$ cat src/rtl/apu_timing_pkg.sv
// Shared timing constants for the APU frame sequencer: default divisors and
// the per-step strobe decode masks (bit index = frame step being left).
package apu_timing_pkg;

    localparam int FRAME_DIV = 24000;  // clocks per 512 Hz frame step
    localparam int FREQ_NUM  = 4;      // 4/375 x 12.288 MHz = 131072 Hz
    localparam int FREQ_DEN  = 375;

    localparam logic [7:0] LEN_STEPS   = 8'b0101_0101;
    localparam logic [7:0] SWEEP_STEPS = 8'b0100_0100;
    localparam logic [7:0] ENV_STEPS   = 8'b1000_0000;

    // Frame step advances mod 8; the 3-bit wrap does the modulus.
    function automatic logic [2:0] next_step(input logic [2:0] step);
        return step + 3'd1;
    endfunction

endpackage

$ cat src/rtl/apu_frame_sequencer_rate_accumulator.sv
// Fractional rate generator: adds NUM per enabled cycle modulo DEN and flags
// each wrap, giving exactly NUM events every DEN enabled cycles. With NUM=1
// it degenerates into a plain 0..DEN-1 prescaler with terminal-count flag.
module rate_accumulator #(
    parameter int NUM = 1,
    parameter int DEN = 2
) (
    input  logic clk_i,
    input  logic rst_ni,
    input  logic clear_i,
    input  logic enable_i,
    output logic event_o
);

    localparam int W = $clog2(DEN + NUM);

    logic [W-1:0] acc_q;
    logic [W-1:0] acc_d;
    logic [W:0]   sum;
    logic         wrap;

    // Next accumulator value; clear has priority and suppresses the event.
    always_comb begin
        sum     = {1'b0, acc_q} + (W+1)'(NUM);
        wrap    = (sum >= (W+1)'(DEN));
        acc_d   = acc_q;
        event_o = 1'b0;
        if (clear_i) begin
            acc_d = '0;
        end else if (enable_i) begin
            event_o = wrap;
            acc_d   = wrap ? W'(sum - (W+1)'(DEN)) : W'(sum);
        end
    end

    // Accumulator register.
    always_ff @(posedge clk_i or negedge rst_ni) begin
        if (!rst_ni) begin
            acc_q <= '0;
        end else begin
            acc_q <= acc_d;
        end
    end

endmodule

$ cat src/rtl/apu_frame_sequencer.sv
// APU frame sequencer: generates every sound-channel timebase as a one-cycle
// registered strobe in the ac97_bitclk domain (frame-step strobes for
// length/sweep/envelope, plus the 131072 Hz and 65536 Hz channel ticks).
module apu_frame_sequencer #(
    parameter int FRAME_DIV = apu_timing_pkg::FRAME_DIV,
    parameter int FREQ_NUM  = apu_timing_pkg::FREQ_NUM,
    parameter int FREQ_DEN  = apu_timing_pkg::FREQ_DEN
) (
    input  logic       ac97_bitclk,
    input  logic       reset_n,
    input  logic       master_sound_enable,
    input  logic       seq_restart,
    output logic       length_tick,
    output logic       sweep_tick,
    output logic       env_tick,
    output logic       ch12_freq_tick,
    output logic       ch3_freq_tick,
    output logic [2:0] frame_step
);

    logic       frame_evt;
    logic       ch12_evt;
    logic       frame_clear;
    logic       freq_clear;

    logic [2:0] step_q, step_d;
    logic       ch3_ph_q, ch3_ph_d;
    logic       len_q, len_d;
    logic       sweep_q, sweep_d;
    logic       env_q, env_d;
    logic       ch12_q, ch12_d;
    logic       ch3_q, ch3_d;

    // Restart only touches the frame prescaler; the frequency path keeps
    // running so channel pitch is not disturbed by a sequencer restart.
    assign frame_clear = ~master_sound_enable | seq_restart;
    assign freq_clear  = ~master_sound_enable;

    rate_accumulator #(
        .NUM (1),
        .DEN (FRAME_DIV)
    ) u_frame_prescaler (
        .clk_i    (ac97_bitclk),
        .rst_ni   (reset_n),
        .clear_i  (frame_clear),
        .enable_i (master_sound_enable),
        .event_o  (frame_evt)
    );

    rate_accumulator #(
        .NUM (FREQ_NUM),
        .DEN (FREQ_DEN)
    ) u_freq_accumulator (
        .clk_i    (ac97_bitclk),
        .rst_ni   (reset_n),
        .clear_i  (freq_clear),
        .enable_i (master_sound_enable),
        .event_o  (ch12_evt)
    );

    // Step advance and strobe decode from the step being left.
    always_comb begin
        step_d   = step_q;
        ch3_ph_d = ch3_ph_q;
        len_d    = 1'b0;
        sweep_d  = 1'b0;
        env_d    = 1'b0;
        ch12_d   = 1'b0;
        ch3_d    = 1'b0;
        if (!master_sound_enable) begin
            step_d   = 3'd0;
            ch3_ph_d = 1'b0;
        end else begin
            if (seq_restart) begin
                step_d = 3'd0;
            end else if (frame_evt) begin
                step_d  = apu_timing_pkg::next_step(step_q);
                len_d   = apu_timing_pkg::LEN_STEPS[step_q];
                sweep_d = apu_timing_pkg::SWEEP_STEPS[step_q];
                env_d   = apu_timing_pkg::ENV_STEPS[step_q];
            end
            if (ch12_evt) begin
                ch12_d   = 1'b1;
                ch3_d    = ch3_ph_q;
                ch3_ph_d = ~ch3_ph_q;
            end
        end
    end

    // Step, divider phase and output strobe registers.
    always_ff @(posedge ac97_bitclk or negedge reset_n) begin
        if (!reset_n) begin
            step_q   <= 3'd0;
            ch3_ph_q <= 1'b0;
            len_q    <= 1'b0;
            sweep_q  <= 1'b0;
            env_q    <= 1'b0;
            ch12_q   <= 1'b0;
            ch3_q    <= 1'b0;
        end else begin
            step_q   <= step_d;
            ch3_ph_q <= ch3_ph_d;
            len_q    <= len_d;
            sweep_q  <= sweep_d;
            env_q    <= env_d;
            ch12_q   <= ch12_d;
            ch3_q    <= ch3_d;
        end
    end

    assign length_tick    = len_q;
    assign sweep_tick     = sweep_q;
    assign env_tick       = env_q;
    assign ch12_freq_tick = ch12_q;
    assign ch3_freq_tick  = ch3_q;
    assign frame_step     = step_q;

endmodule
$ cat config.mk
export PLATFORM = ihp-sg13g2
export DESIGN_NAME = apu_frame_sequencer
export DESIGN_NICKNAME = d
export VERILOG_FILES = /design/src/rtl/apu_timing_pkg.sv /design/src/rtl/apu_frame_sequencer_rate_accumulator.sv /design/src/rtl/apu_frame_sequencer.sv
export SDC_FILE = /design/constraint.sdc
export NUM_CORES = 1
export LEC_CHECK = 0
export BUFFER_PORTS_ARGS = -buffer_cell sg13g2_buf_2
export CELL_PAD_IN_SITES_DETAIL_PLACEMENT = 0
export CELL_PAD_IN_SITES_GLOBAL_PLACEMENT = 1
export CORE_ASPECT_RATIO = 1.25
export CORE_MARGIN = 18
export CORE_UTILIZATION = 45
export CTS_CLUSTER_SIZE = 5
export DETAILED_ROUTE_END_ITERATION = 10
export PLACE_DENSITY = 0.8
export SETUP_SLACK_MARGIN = 0.05
export SYNTH_ARGS = -nofsm -noshare
export SYNTH_HDL_FRONTEND = slang
export SYNTH_SLANG_ARGS = --single-unit
$ cat constraint.sdc
create_clock -name ac97_bitclk -period 2.3 [get_ports ac97_bitclk]
set_input_delay 0.115 -clock ac97_bitclk [delete_from_list [all_inputs] [get_ports ac97_bitclk]]
set_output_delay 0.115 -clock ac97_bitclk [all_outputs]
set_load 0.005 [all_outputs]
### Yosys cells after proc, flatten, opt, wreduce, memory -nomap -nowiden

Memory sizes are Yosys's and may differ from the RTL's.
Index checks and enable logic that the tools add are counted.

* register bits after elaboration: 33
* latch bits: 0
* RAM bits: 0
* memory bits (read-only): 24
* input port bits: 4
* output and inout bits: 8
* memories kept: 3

* add/sub/neg operators: 5
* multipliers: 0
* div/mod/pow operators: 0
* order comparisons: 3
* equality and inequality tests: 2
* shift operators: 0
* multiplexer cells: 29
* bitwise gates (word level): 3
* reductions and logical operators: 1

Memory list
* (name not given): depth 8, width 1, rd ports 1, clocked after memory_dff 0, write ports 0, RTL line apu_frame_sequencer.sv:80 `env_d = apu_timing_pkg::ENV_STEPS[step_q];`
* (name not given): depth 8, width 1, rd ports 1, clocked after memory_dff 0, write ports 0, RTL line apu_frame_sequencer.sv:79 `sweep_d = apu_timing_pkg::SWEEP_STEPS[step_q];`
* (name not given): depth 8, width 1, rd ports 1, clocked after memory_dff 0, write ports 0, RTL line apu_frame_sequencer.sv:78 `len_d = apu_timing_pkg::LEN_STEPS[step_q];`

Operators by type and width (count)
* $mux W15: 3
* $mux W1: 21
* $mux W9: 2
* $add A15 B1 Y16 const B: 1
* $ge A16 B15 Y1 const B: 1
* $sub A15 B15 Y15 const B: 1
* $add A9 B3 Y10 const B: 1
* $ge A10 B9 Y1 const B: 1
* $mux W3: 3
* $sub A9 B9 Y9 const B: 1
* $lt A3 B4 Y1 const B: 1
* $add A3 B1 Y3 const B: 1
* $ne A3 B1 Y1 const B: 1
* $ne A2 B1 Y1 const B: 1
* $not A1 Y1: 2
* $reduce_bool A2 Y1: 1
* $or A1 B1 Y1: 1

### Depth between registers and ports, before layout

Gate-level depths: netlist (run 1).

* word-level depth: 7
* depth in mapped cells: 6
* gate-level depth less buffers: 5

### By module

A second synthesis (run 1) with hierarchy kept.

* cell total of the unflattened synthesis: 231
* area total of the unflattened synthesis: 3599.7 sq um

By module, submodules not included
* rate_accumulator (u_frame_prescaler): instances 1, cells an instance 115, area an instance 1743.6 sq um, sequential area each 734.8 sq um
* rate_accumulator (u_freq_accumulator): instances 1, cells an instance 87, area an instance 1228.3 sq um, sequential area each 440.9 sq um
* apu_frame_sequencer: instances 1, cells an instance 29, area an instance 627.8 sq um, sequential area each 440.9 sq um

### Least setup slack after synthesis (run 1)

No wires, ideal clock.

* kind: register -> register
* start point: reg u_frame_prescaler.acc_q[1]
* end point: reg u_frame_prescaler.acc_q[12]
* setup time: 0.122 ns
* arrival time: 0.941 ns
* required time: 2.178 ns
* path slack: 1.237 ns
* cell stages (with the launch flop): 7
* cells stage by stage: dfrbpq_1 > and4_1 > buf_2 > a21oi_2 > or3_1 > a21oi_1 > mux2_1

* longest elaborated chain between the ends: 5

RTL lines
* start: declaration: RTL line apu_frame_sequencer_rate_accumulator.sv:17 `logic [W-1:0] acc_q;`
* start signal: assignment: RTL line apu_frame_sequencer_rate_accumulator.sv:39 `acc_q <= '0;`
* start signal: assignment: RTL line apu_frame_sequencer_rate_accumulator.sv:41 `acc_q <= acc_d;`
* $add A15 B1 Y16 (*): RTL line apu_frame_sequencer_rate_accumulator.sv:24 `sum = {1'b0, acc_q} + (W+1)'(NUM);`
* $sub A15 B15 Y15 or $ge A16 B15 Y1 (tied branches): RTL line apu_frame_sequencer_rate_accumulator.sv:32, apu_frame_sequencer_rate_accumulator.sv:25
* $mux W15 (*): RTL line apu_frame_sequencer_rate_accumulator.sv:32 `acc_d = wrap ? W'(sum - (W+1)'(DEN)) : W'(sum);`
* $mux W15 (*): RTL line apu_frame_sequencer_rate_accumulator.sv:30 `end else if (enable_i) begin`
* $mux W15 (*): RTL line apu_frame_sequencer_rate_accumulator.sv:28 `if (clear_i) begin`
* named net u_frame_prescaler.acc_d[12]: RTL line apu_frame_sequencer_rate_accumulator.sv:18 `logic [W-1:0] acc_d;`

The timed path passes the listed nets; every way through them passes the cells marked *. The select of a mux whose other input is x is not followed.
A chain may end at the register's enable or synchronous reset.

### Worst setup path in the final report (run 1)

* start point: reg u_frame_prescaler.acc_q[0]
* end point: reg u_frame_prescaler.acc_q[12]

Same word-level chain as after synthesis.

==> impl_metrics.tcl, run 1 <==
set metrics [dict create \
    regArea_mm2 0.00162 \
    post-place-ws_ns 1.12 \
    p_int_w 0.000940 \
    p_comb_frac 0.024 \
    taps 0 \
    ys_seq_elements 33 \
    drt_pass1_iterations 4 \
    slew_headroom 0.903 \
    slowest_stage "and4_1" \
    p_switching_w 0.000172 \
    rsz0062_at_grt "no" \
    core_area_mm2 0.00675 \
    die_area_mm2 0.0143 \
    leakagePower_nw 216 \
    wl_um 5150 \
    worstSetupPathType "reg -> reg" \
    slowest_delay_ns 0.25 \
    grt_pass1_vias 1474 \
    dp_hpwl_um 3830 \
    syn-cell-area_mm2 0.00314 \
    start_kind "register" \
    gp_congestion 0.484 \
    drt_drc_violations_left 0 \
    io-pin-count 12 \
    ys_seq_area_frac 0.515 \
    crit_chain "and4_1, a21oi_2, or3_1, a21oi_1, mux2_1" \
    path_max_fanout 6 \
    clk_pin_slew_ns 0.04 \
    num_vias 1431 \
    cp-end-kind "register" \
    numCtsBuffers 9 \
    antenna_found_initial 0 \
    tns_ns 0 \
    min_path_type "in -> reg" \
    die_h_um 129 \
    grt_first_pass_wirelength_um 8830 \
    finalHoldViolations 0 \
    antenna_cells 0 \
    drv_fanout 0 \
    fin_worst_skew_ns 0.0102 \
    cts_setup_buffers 0 \
    areaGrowthSynthToFinish_pct 9.42 \
    antenna_left 0 \
    vias_per_cell 6.53 \
    max_freq_ghz 0.839 \
    clockPowerShare 0.270 \
    slew_violations 0 \
    maxCapViolations 0 \
    cts.path.max_buffers 2 \
    io_buffer_count 11 \
    setup-violations-final 0 \
    wire_per_inst_um 23.5 \
    powerDensity_mw_per_mm2 324 \
    num_rows 24 \
    power_frac_seq 0.706 \
    die_w_um 111 \
    clockRootBuffer "buf_4" \
    cts_tree "done" \
    yosys_warnings 1 \
    hold_buffers 0 \
    multi_input_area_mm2 0.00145 \
    drive_above_1_share 0.119 \
    grt_max_degree 9 \
    swShare 0.155 \
    period_minus_slack_ns 1.19 \
    syn_nets 192 \
    fillers 408 \
    synth_cells 188 \
    worst_slack_ns 1.11 \
    yosys.cell_types.count 30 \
    cp.required_ns 2.41 \
    initial_core_util 0.465 \
    worstMarginPinSlew_ns 0.243 \
    layout.nets 218 \
    fin_crit_sh 0.518 \
    clkSinkCount 33 \
    arrival_ns 1.30 \
    grt.total_usage 0.0579 \
    first_iter_violations 74 \
    clk_latency_ns 0.23 \
    ctsResizeCount 0 \
    syn_area_per_cell_um2 16.7 \
    grt_overflow 0 \
    status "completed" \
    ir_drop_mv 2.17 \
    cts_htree_levels 3 \
]
==> Yosys cell counts <==
library cell | number | area (um2)
nor2b_1 | 1 | 9.07
nor2_1 | 24 | 174
nand3b_1 | 1 | 12.7
inv_1 | 8 | 43.5
or4_1 | 2 | 29.0
nor4_1 | 1 | 10.9
and2_1 | 6 | 54.4
nand4_1 | 9 | 98.0
a221oi_1 | 1 | 14.5
dfrbpq_1 | 33 | 1620
a21oi_1 | 16 | 145
a21o_1 | 5 | 63.5
o21ai_1 | 17 | 154
nor3_2 | 1 | 16.3
nor2_2 | 1 | 10.9
nor3_1 | 9 | 81.6
nand2_2 | 1 | 10.9
nand2_1 | 9 | 65.3
xnor2_1 | 7 | 102
buf_1 | 3 | 21.8
a21oi_2 | 3 | 43.5
and4_1 | 1 | 14.5
and3_1 | 7 | 88.9
nand3_1 | 8 | 72.6
a22oi_1 | 1 | 10.8
or3_1 | 2 | 25.4
xor2_1 | 6 | 87.1
nand2b_1 | 2 | 18.1
mux2_1 | 2 | 36.3
buf_2 | 1 | 9.07
==> worst max-delay path, delay by kind of cell (launching register included) <==
kind,cells,cell delay [ns]
DFF,1,0.24
muxes,1,0.18
and+or+nand+nor,2,0.45
AOI/OAI and AO/OA,2,0.21
==> path summary, 6_finish.rpt <==
check / end / startpoint / slack (ns) / depth (start not counted)
worst min register to register: ch3_freq_tick / ch3_ph_q / 0.28 / 1
min in group asynchronous: frame_step[1] / reset_n / 0.12 / 1
worst max-delay path: u_frame_prescaler.acc_q[12] / u_frame_prescaler.acc_q[0] / 1.11 / 5
worst min-delay path: u_freq_accumulator.acc_q[6] / master_sound_enable / 0.09 / 3
worst max register to register: u_frame_prescaler.acc_q[12] / u_frame_prescaler.acc_q[0] / 1.11 / 5
max in group asynchronous: u_frame_prescaler.acc_q[12] / reset_n / 1.63 / 3
==> final cells by class <==
class | instances | share of cell area
Sequential cell | 33 | 0.470
Multi-Input combinational cell | 143 | 0.422
Timing Repair Buffer | 19 | 0.0459
Clock buffer | 9 | 0.0380
Inverter | 8 | 0.0127
Clock inverter | 7 | 0.0111
==> layout by cell type (no fill, tap or decap), drive strengths merged, types with 5 or more instances in the layout <==
cell type	instances
o21ai	17
nand3	8
nor3	10
and3	7
nor2	25
inv	15
and2	6
dfrbpq	33
buf	28
nand4	9
a21o	5
xor2	6
a21oi	19
xnor2	7
nand2	10
==> flip-flops by register name, summed over array words and instances (netlist names) <==
signal	count
ch12_freq_tick	1
ch3_freq_tick	1
ch3_ph_q	1
env_tick	1
frame_step	3
length_tick	1
sweep_tick	1
u_frame_prescaler.acc_q	15
u_freq_accumulator.acc_q	9
==> logic make-up after synthesis <==
| kind of cell | count (synthesis) | synth area share |
|---|---|---|
| buf+inv | 12 | 0.0237 |
| compound gates | 43 | 0.137 |
| mux | 2 | 0.0116 |
| xor+xnor | 13 | 0.0601 |
| flops | 33 | 0.515 |
| simple gates | 85 | 0.252 |
==> per-stage QoR <==
stage / cells / hold WS, ns / power [W] / instance area [um2] / util
CTS: 219 / 0.0768 / 0.00112 / 3440 / 0.509
detailed placement: 203 / 0.278 / 0.000822 / 3270 / 0.484
global placement: 203 / 0.273 / 0.000820 / 3270 / 0.484
floorplan: 188 / 0.205 / 0.000805 / 3140 / -
global route: 219 / 0.0760 / 0.00115 / 3440 / 0.509
finish: 219 / 0.0867 / 0.00111 / 3440 / 0.509
==> power groups by stage <==
stage	clock, W	combinational, W	sequential (W)
2_1_floorplan	0	0.0000116	0.000794
3_3_place_gp	0	0.0000259	0.000794
3_5_place_dp	0	0.0000270	0.000794
4_1_cts	0.000307	0.0000271	0.000785
5_1_grt	0.000337	0.0000303	0.000785
6_report	0.000300	0.0000267	0.000785
==> per-layer routing <==
layer	global-route usage	wire length [um]	part of all wire
Metal5	0	0	0
Metal4	0	97	0.019
Metal3	0.0776	2090	0.41
Metal2	0.168	2970	0.58
Note: power is estimated with default switching activity, not from simulation.
==> inputs of run 2 (changes only) <==
clock period = 1.13 ns   (was 2.3 ns; I/O delays follow)
==> impl_metrics.tcl, run 2 (same netlist as run 1, synthesis figures left out) <==
set metrics [dict create \
    status "completed" \
    arrival_ns 1.19 \
    grt_max_degree 9 \
    fin_hold_ws_ns 0.0295 \
    worstSetupPathType "reg -> reg" \
    top_usage_layer "Metal2" \
    maxCapViolations 0 \
    die_area_mm2 0.0143 \
    placed_area_mm2 0.00339 \
    min_path_type "in -> reg" \
    wire_per_inst_um 21.1 \
    grt_overflow 0 \
    metal4_length_um 300 \
    largest_reg_flops 15 \
    period_minus_slack_ns 1.08 \
    cp-end-kind "register" \
    rsz0062_at_grt "yes" \
    die_w_um 111 \
    cts_htree_levels 3 \
    drive_above_1_share 0.218 \
    dp_cells 220 \
    grt.total_usage 0.0591 \
    initial_core_util 0.465 \
    io_buffer_count 11 \
    wl_um 5500 \
    cts_tree "done" \
    grt_first_pass_wirelength_um 9120 \
    clk_latency_ns 0.22 \
    num_rows 24 \
    cts.path.max_buffers 2 \
    layout_commonest_cell "buf_1" \
    layout.nets 260 \
    vias_per_cell 6.21 \
    r2r_setup_slack_ns 0.05 \
    die_h_um 129 \
    first_iter_violations 180 \
    regMostFlops "u_frame_prescaler.acc_q" \
    areaGrowthSynthToFinish_pct 22.0 \
    finalNonFillerCells 261 \
    gr-usage-metal2 0.170 \
    dr_wl_metal3_um 2300 \
    grt_pass1_vias 1606 \
    leakagePower_nw 195 \
    numCtsBuffers 9 \
    clk_pin_slew_ns 0.04 \
    metal2_length_um 2910 \
    drt_drc_violations_left 0 \
    num_vias 1622 \
    antenna_cells 0 \
    stdcell_area_mm2 0.00383 \
    start_kind "register" \
    worstMarginPinSlew_ns 0.236 \
    dp_hpwl_um 3940 \
    grt_use_metal4 0 \
    setup-violations-final 0 \
    core_area_mm2 0.00675 \
    whs_path_depth 3 \
    powerDensity_mw_per_mm2 590 \
    fin_worst_skew_ns 0.00344 \
    tns_ns 0 \
    crit_top_cell "a21oi_2" \
    antenna_found_initial 0 \
    reg2reg_depth 5 \
    slew_violations 0 \
    taps 0 \
    max_freq_ghz 0.924 \
    io-pin-count 12 \
    antenna_left 0 \
    fin_crit_sh 0.957 \
    final_util 0.567 \
    drv_fanout 0 \
    slowest_stage "or3_1" \
    grtUsagemetal3 0.0806 \
    finalHoldViolations 0 \
    slew_headroom 0.906 \
    clockRootBuffer "buf_4" \
    clkSinkCount 33 \
    crit_chain "and4_1, a21oi_2, or3_1, a21oi_2, mux2_1" \
    final_cell_mix "buf_1 (42), nor2_1 (23), dfrbpq_1 (20)" \
    gp_congestion 0.523 \
    path_max_fanout 3 \
    slowest_delay_ns 0.21 \
    ir_drop_mv 6.77 \
    cp.required_ns 1.24 \
    drt_pass1_iterations 4 \
]
## run 2: worst paths after layout
| path | startpoint | endpoint |
|---|---|---|
| max in group asynchronous | reset_n | u_frame_prescaler.acc_q[9] |
| hold / removal | master_sound_enable | u_freq_accumulator.acc_q[6] |
| setup / recovery | u_frame_prescaler.acc_q[0] | u_frame_prescaler.acc_q[11] |
| hold reg to reg | ch3_ph_q | ch3_freq_tick |
| setup reg to reg | u_frame_prescaler.acc_q[0] | u_frame_prescaler.acc_q[11] |
| min in group asynchronous | reset_n | ch3_ph_q |
## run 2: per-layer routing
layer / part of all wire / vias up
Metal1: - / 837
Metal2: 0.53 / 736
Metal3: 0.42 / 49
Metal4: 0.055 / 0
Metal5: 0 / -
## run 2: power breakdown
group	internal [W]	switching, W
registers	0.00159	0.00000714
logic	0.0000193	0.0000438
clock network	0.000310	0.000286
total	0.00192	0.000337
## run 2: layout make-up
| cell class | instances | area [um2] |
|---|---|---|
| clock inverters | 7 | 38.1 |
| inverters | 8 | 43.5 |
| fillers | 394 | 2920 |
| clock buffers | 9 | 131 |
| flip-flops and latches | 33 | 1640 |
| repair buffers | 61 | 477 |
| multi-input cells | 143 | 1500 |
## run 2: critical path: cells and delay by family (launching register included)
kind               cells  cell delay, ns
AOI/OAI and AO/OA      2            0.19
DFF                    1            0.19
muxes                  1            0.17
and+or+nand+nor        2            0.41
## run 2: through the flow
stage / worst slack, ns / total power [W]
3_3_place_gp: 0.0436 / 0.00167
4_1_cts: 0.0233 / 0.00228
2_1_floorplan: 0.0669 / 0.00164
5_1_grt: 0.00234 / 0.00235
3_5_place_dp: 0.0220 / 0.00167
6_report: 0.0483 / 0.00226
## run 2: what timing repair did
item / CTS / global route
setup endpoints to repair: 8 / 21
hold buffers: 0 / 0
pin swaps: 6 / 19
setup buffers: 6 / 19
gates resized for setup: 2 / 26
endpoints found under the hold margin: 0 / 0
==> inputs of run 3 (changes only) <==
RECOVER_POWER = 100   (was default)
==> impl_metrics.tcl, run 3 (same netlist as run 1, synthesis figures left out) <==
set metrics [dict create \
    status "completed" \
    antenna_cells 0 \
    cp.required_ns 1.24 \
    cts.path.max_buffers 2 \
    worstMarginPinSlew_ns 0.238 \
    grt_pass1_vias 1606 \
    stdcell_area_mm2 0.00379 \
    critPathLaunch "u_frame_prescaler.acc_q[0]" \
    placed_area_mm2 0.00339 \
    fin_hold_ws_ns 0.0305 \
    die_h_um 129 \
    drive_above_1_share 0.165 \
    rr_startpoint "u_frame_prescaler.acc_q[0]" \
    drv_fanout 0 \
    die_area_mm2 0.0143 \
    grt_max_degree 9 \
    reg2reg_depth 5 \
    clk_latency_ns 0.22 \
    grtUsagemetal3 0.0806 \
    gp_congestion 0.523 \
    drt_drc_violations_left 0 \
    io_buffer_count 11 \
    powerDensity_mw_per_mm2 596 \
    grt.total_usage 0.0591 \
    wl_um 5510 \
    cp-end-kind "register" \
    worstSetupPathType "reg -> reg" \
    start_kind "register" \
    first_iter_violations 174 \
    leakagePower_nw 195 \
    layout.nets 260 \
    path_max_fanout 3 \
    arrival_ns 1.19 \
    largest_reg_flops 15 \
    top_usage_layer "Metal2" \
    fin_crit_sh 0.957 \
    finalHoldViolations 0 \
    hold_buffers 0 \
    areaGrowthSynthToFinish_pct 20.8 \
    grt_use_metal4 0 \
    regMostFlops "u_frame_prescaler.acc_q" \
    drt_pass1_iterations 4 \
    vias_per_cell 6.22 \
    initial_core_util 0.465 \
    antenna_left 0 \
    numCtsBuffers 9 \
    taps 0 \
    min_path_type "in -> reg" \
    clockRootBuffer "buf_4" \
    slew_headroom 0.905 \
    rsz0062_at_grt "yes" \
    io-pin-count 12 \
    ir_drop_mv 6.78 \
    whs_path_depth 3 \
    core_area_mm2 0.00675 \
    gr-usage-metal2 0.170 \
    final_cell_mix "buf_1 (52), nor2_1 (23), dfrbpq_1 (22)" \
    clk_pin_slew_ns 0.04 \
    cts_tree "done" \
    cts_htree_levels 3 \
    fin_worst_skew_ns 0.00454 \
    grt_first_pass_wirelength_um 9120 \
    die_w_um 111 \
    layout_commonest_cell "buf_1" \
    num_vias 1623 \
    slew_violations 0 \
    dp_hpwl_um 3940 \
    final_util 0.562 \
    worst_slack_ns 0.0481 \
    max_freq_ghz 0.924 \
    setup-violations-final 0 \
    antenna_found_initial 0 \
    num_rows 24 \
    grt_overflow 0 \
    maxCapViolations 0 \
    worstHoldStart "master_sound_enable" \
    clkSinkCount 33 \
    wire_per_inst_um 21.1 \
    tns_ns 0 \
    post-place-ws_ns 0.0220 \
    period_minus_slack_ns 1.08 \
]
run 3: where the power goes:
part / total (W) / internal (W) / switching, W
logic: 0.0000622 / 0.0000189 / 0.0000433
registers: 0.00160 / 0.00159 / 0.00000718
clock network: 0.000600 / 0.000310 / 0.000290
run 3: metrics by stage:
step           std cells  total power, W
6_report             261         0.00226
4_1_cts              242         0.00228
2_1_floorplan        188         0.00164
3_5_place_dp         220         0.00167
3_3_place_gp         220         0.00167
5_1_grt              261         0.00235
run 3: critical path, stage by stage (launching register included):
cell,delay (ns)
dfrbpq_2,0.19
and4_1,0.20
a21oi_2,0.07
or3_1,0.21
a21oi_2,0.12
mux2_1,0.17
run 3: per-layer routing:
metal / up-vias / wire length, um
Metal5: - / 0
Metal4: 0 / 286
Metal3: 49 / 2290
Metal2: 737 / 2940
Metal1: 837 / -
run 3: cell type report:
cell class,instances,area [um2]
timing repair buffer,61,459
multi-input combinational,143,1490
inverter,8,43.5
clock inverter,7,38.1
clock buffer,9,131
sequential,33,1640
fill,399,2960
run 3: what timing repair did:
action	in CTS	in global routing
setup endpoints to repair	8	21
setup buffers	6	19
pin swaps	6	19
gates resized for setup	2	26
endpoints found under the hold margin	0	0
run 3: final timing paths:
path / to / slack [ns]
hold / removal: u_freq_accumulator.acc_q[6] / 0.03
max in group asynchronous: u_frame_prescaler.acc_q[9] / 0.71
setup / recovery: u_frame_prescaler.acc_q[11] / 0.05
setup reg to reg: u_frame_prescaler.acc_q[11] / 0.05
hold reg to reg: ch3_freq_tick / 0.28
min in group asynchronous: ch3_ph_q / 0.14
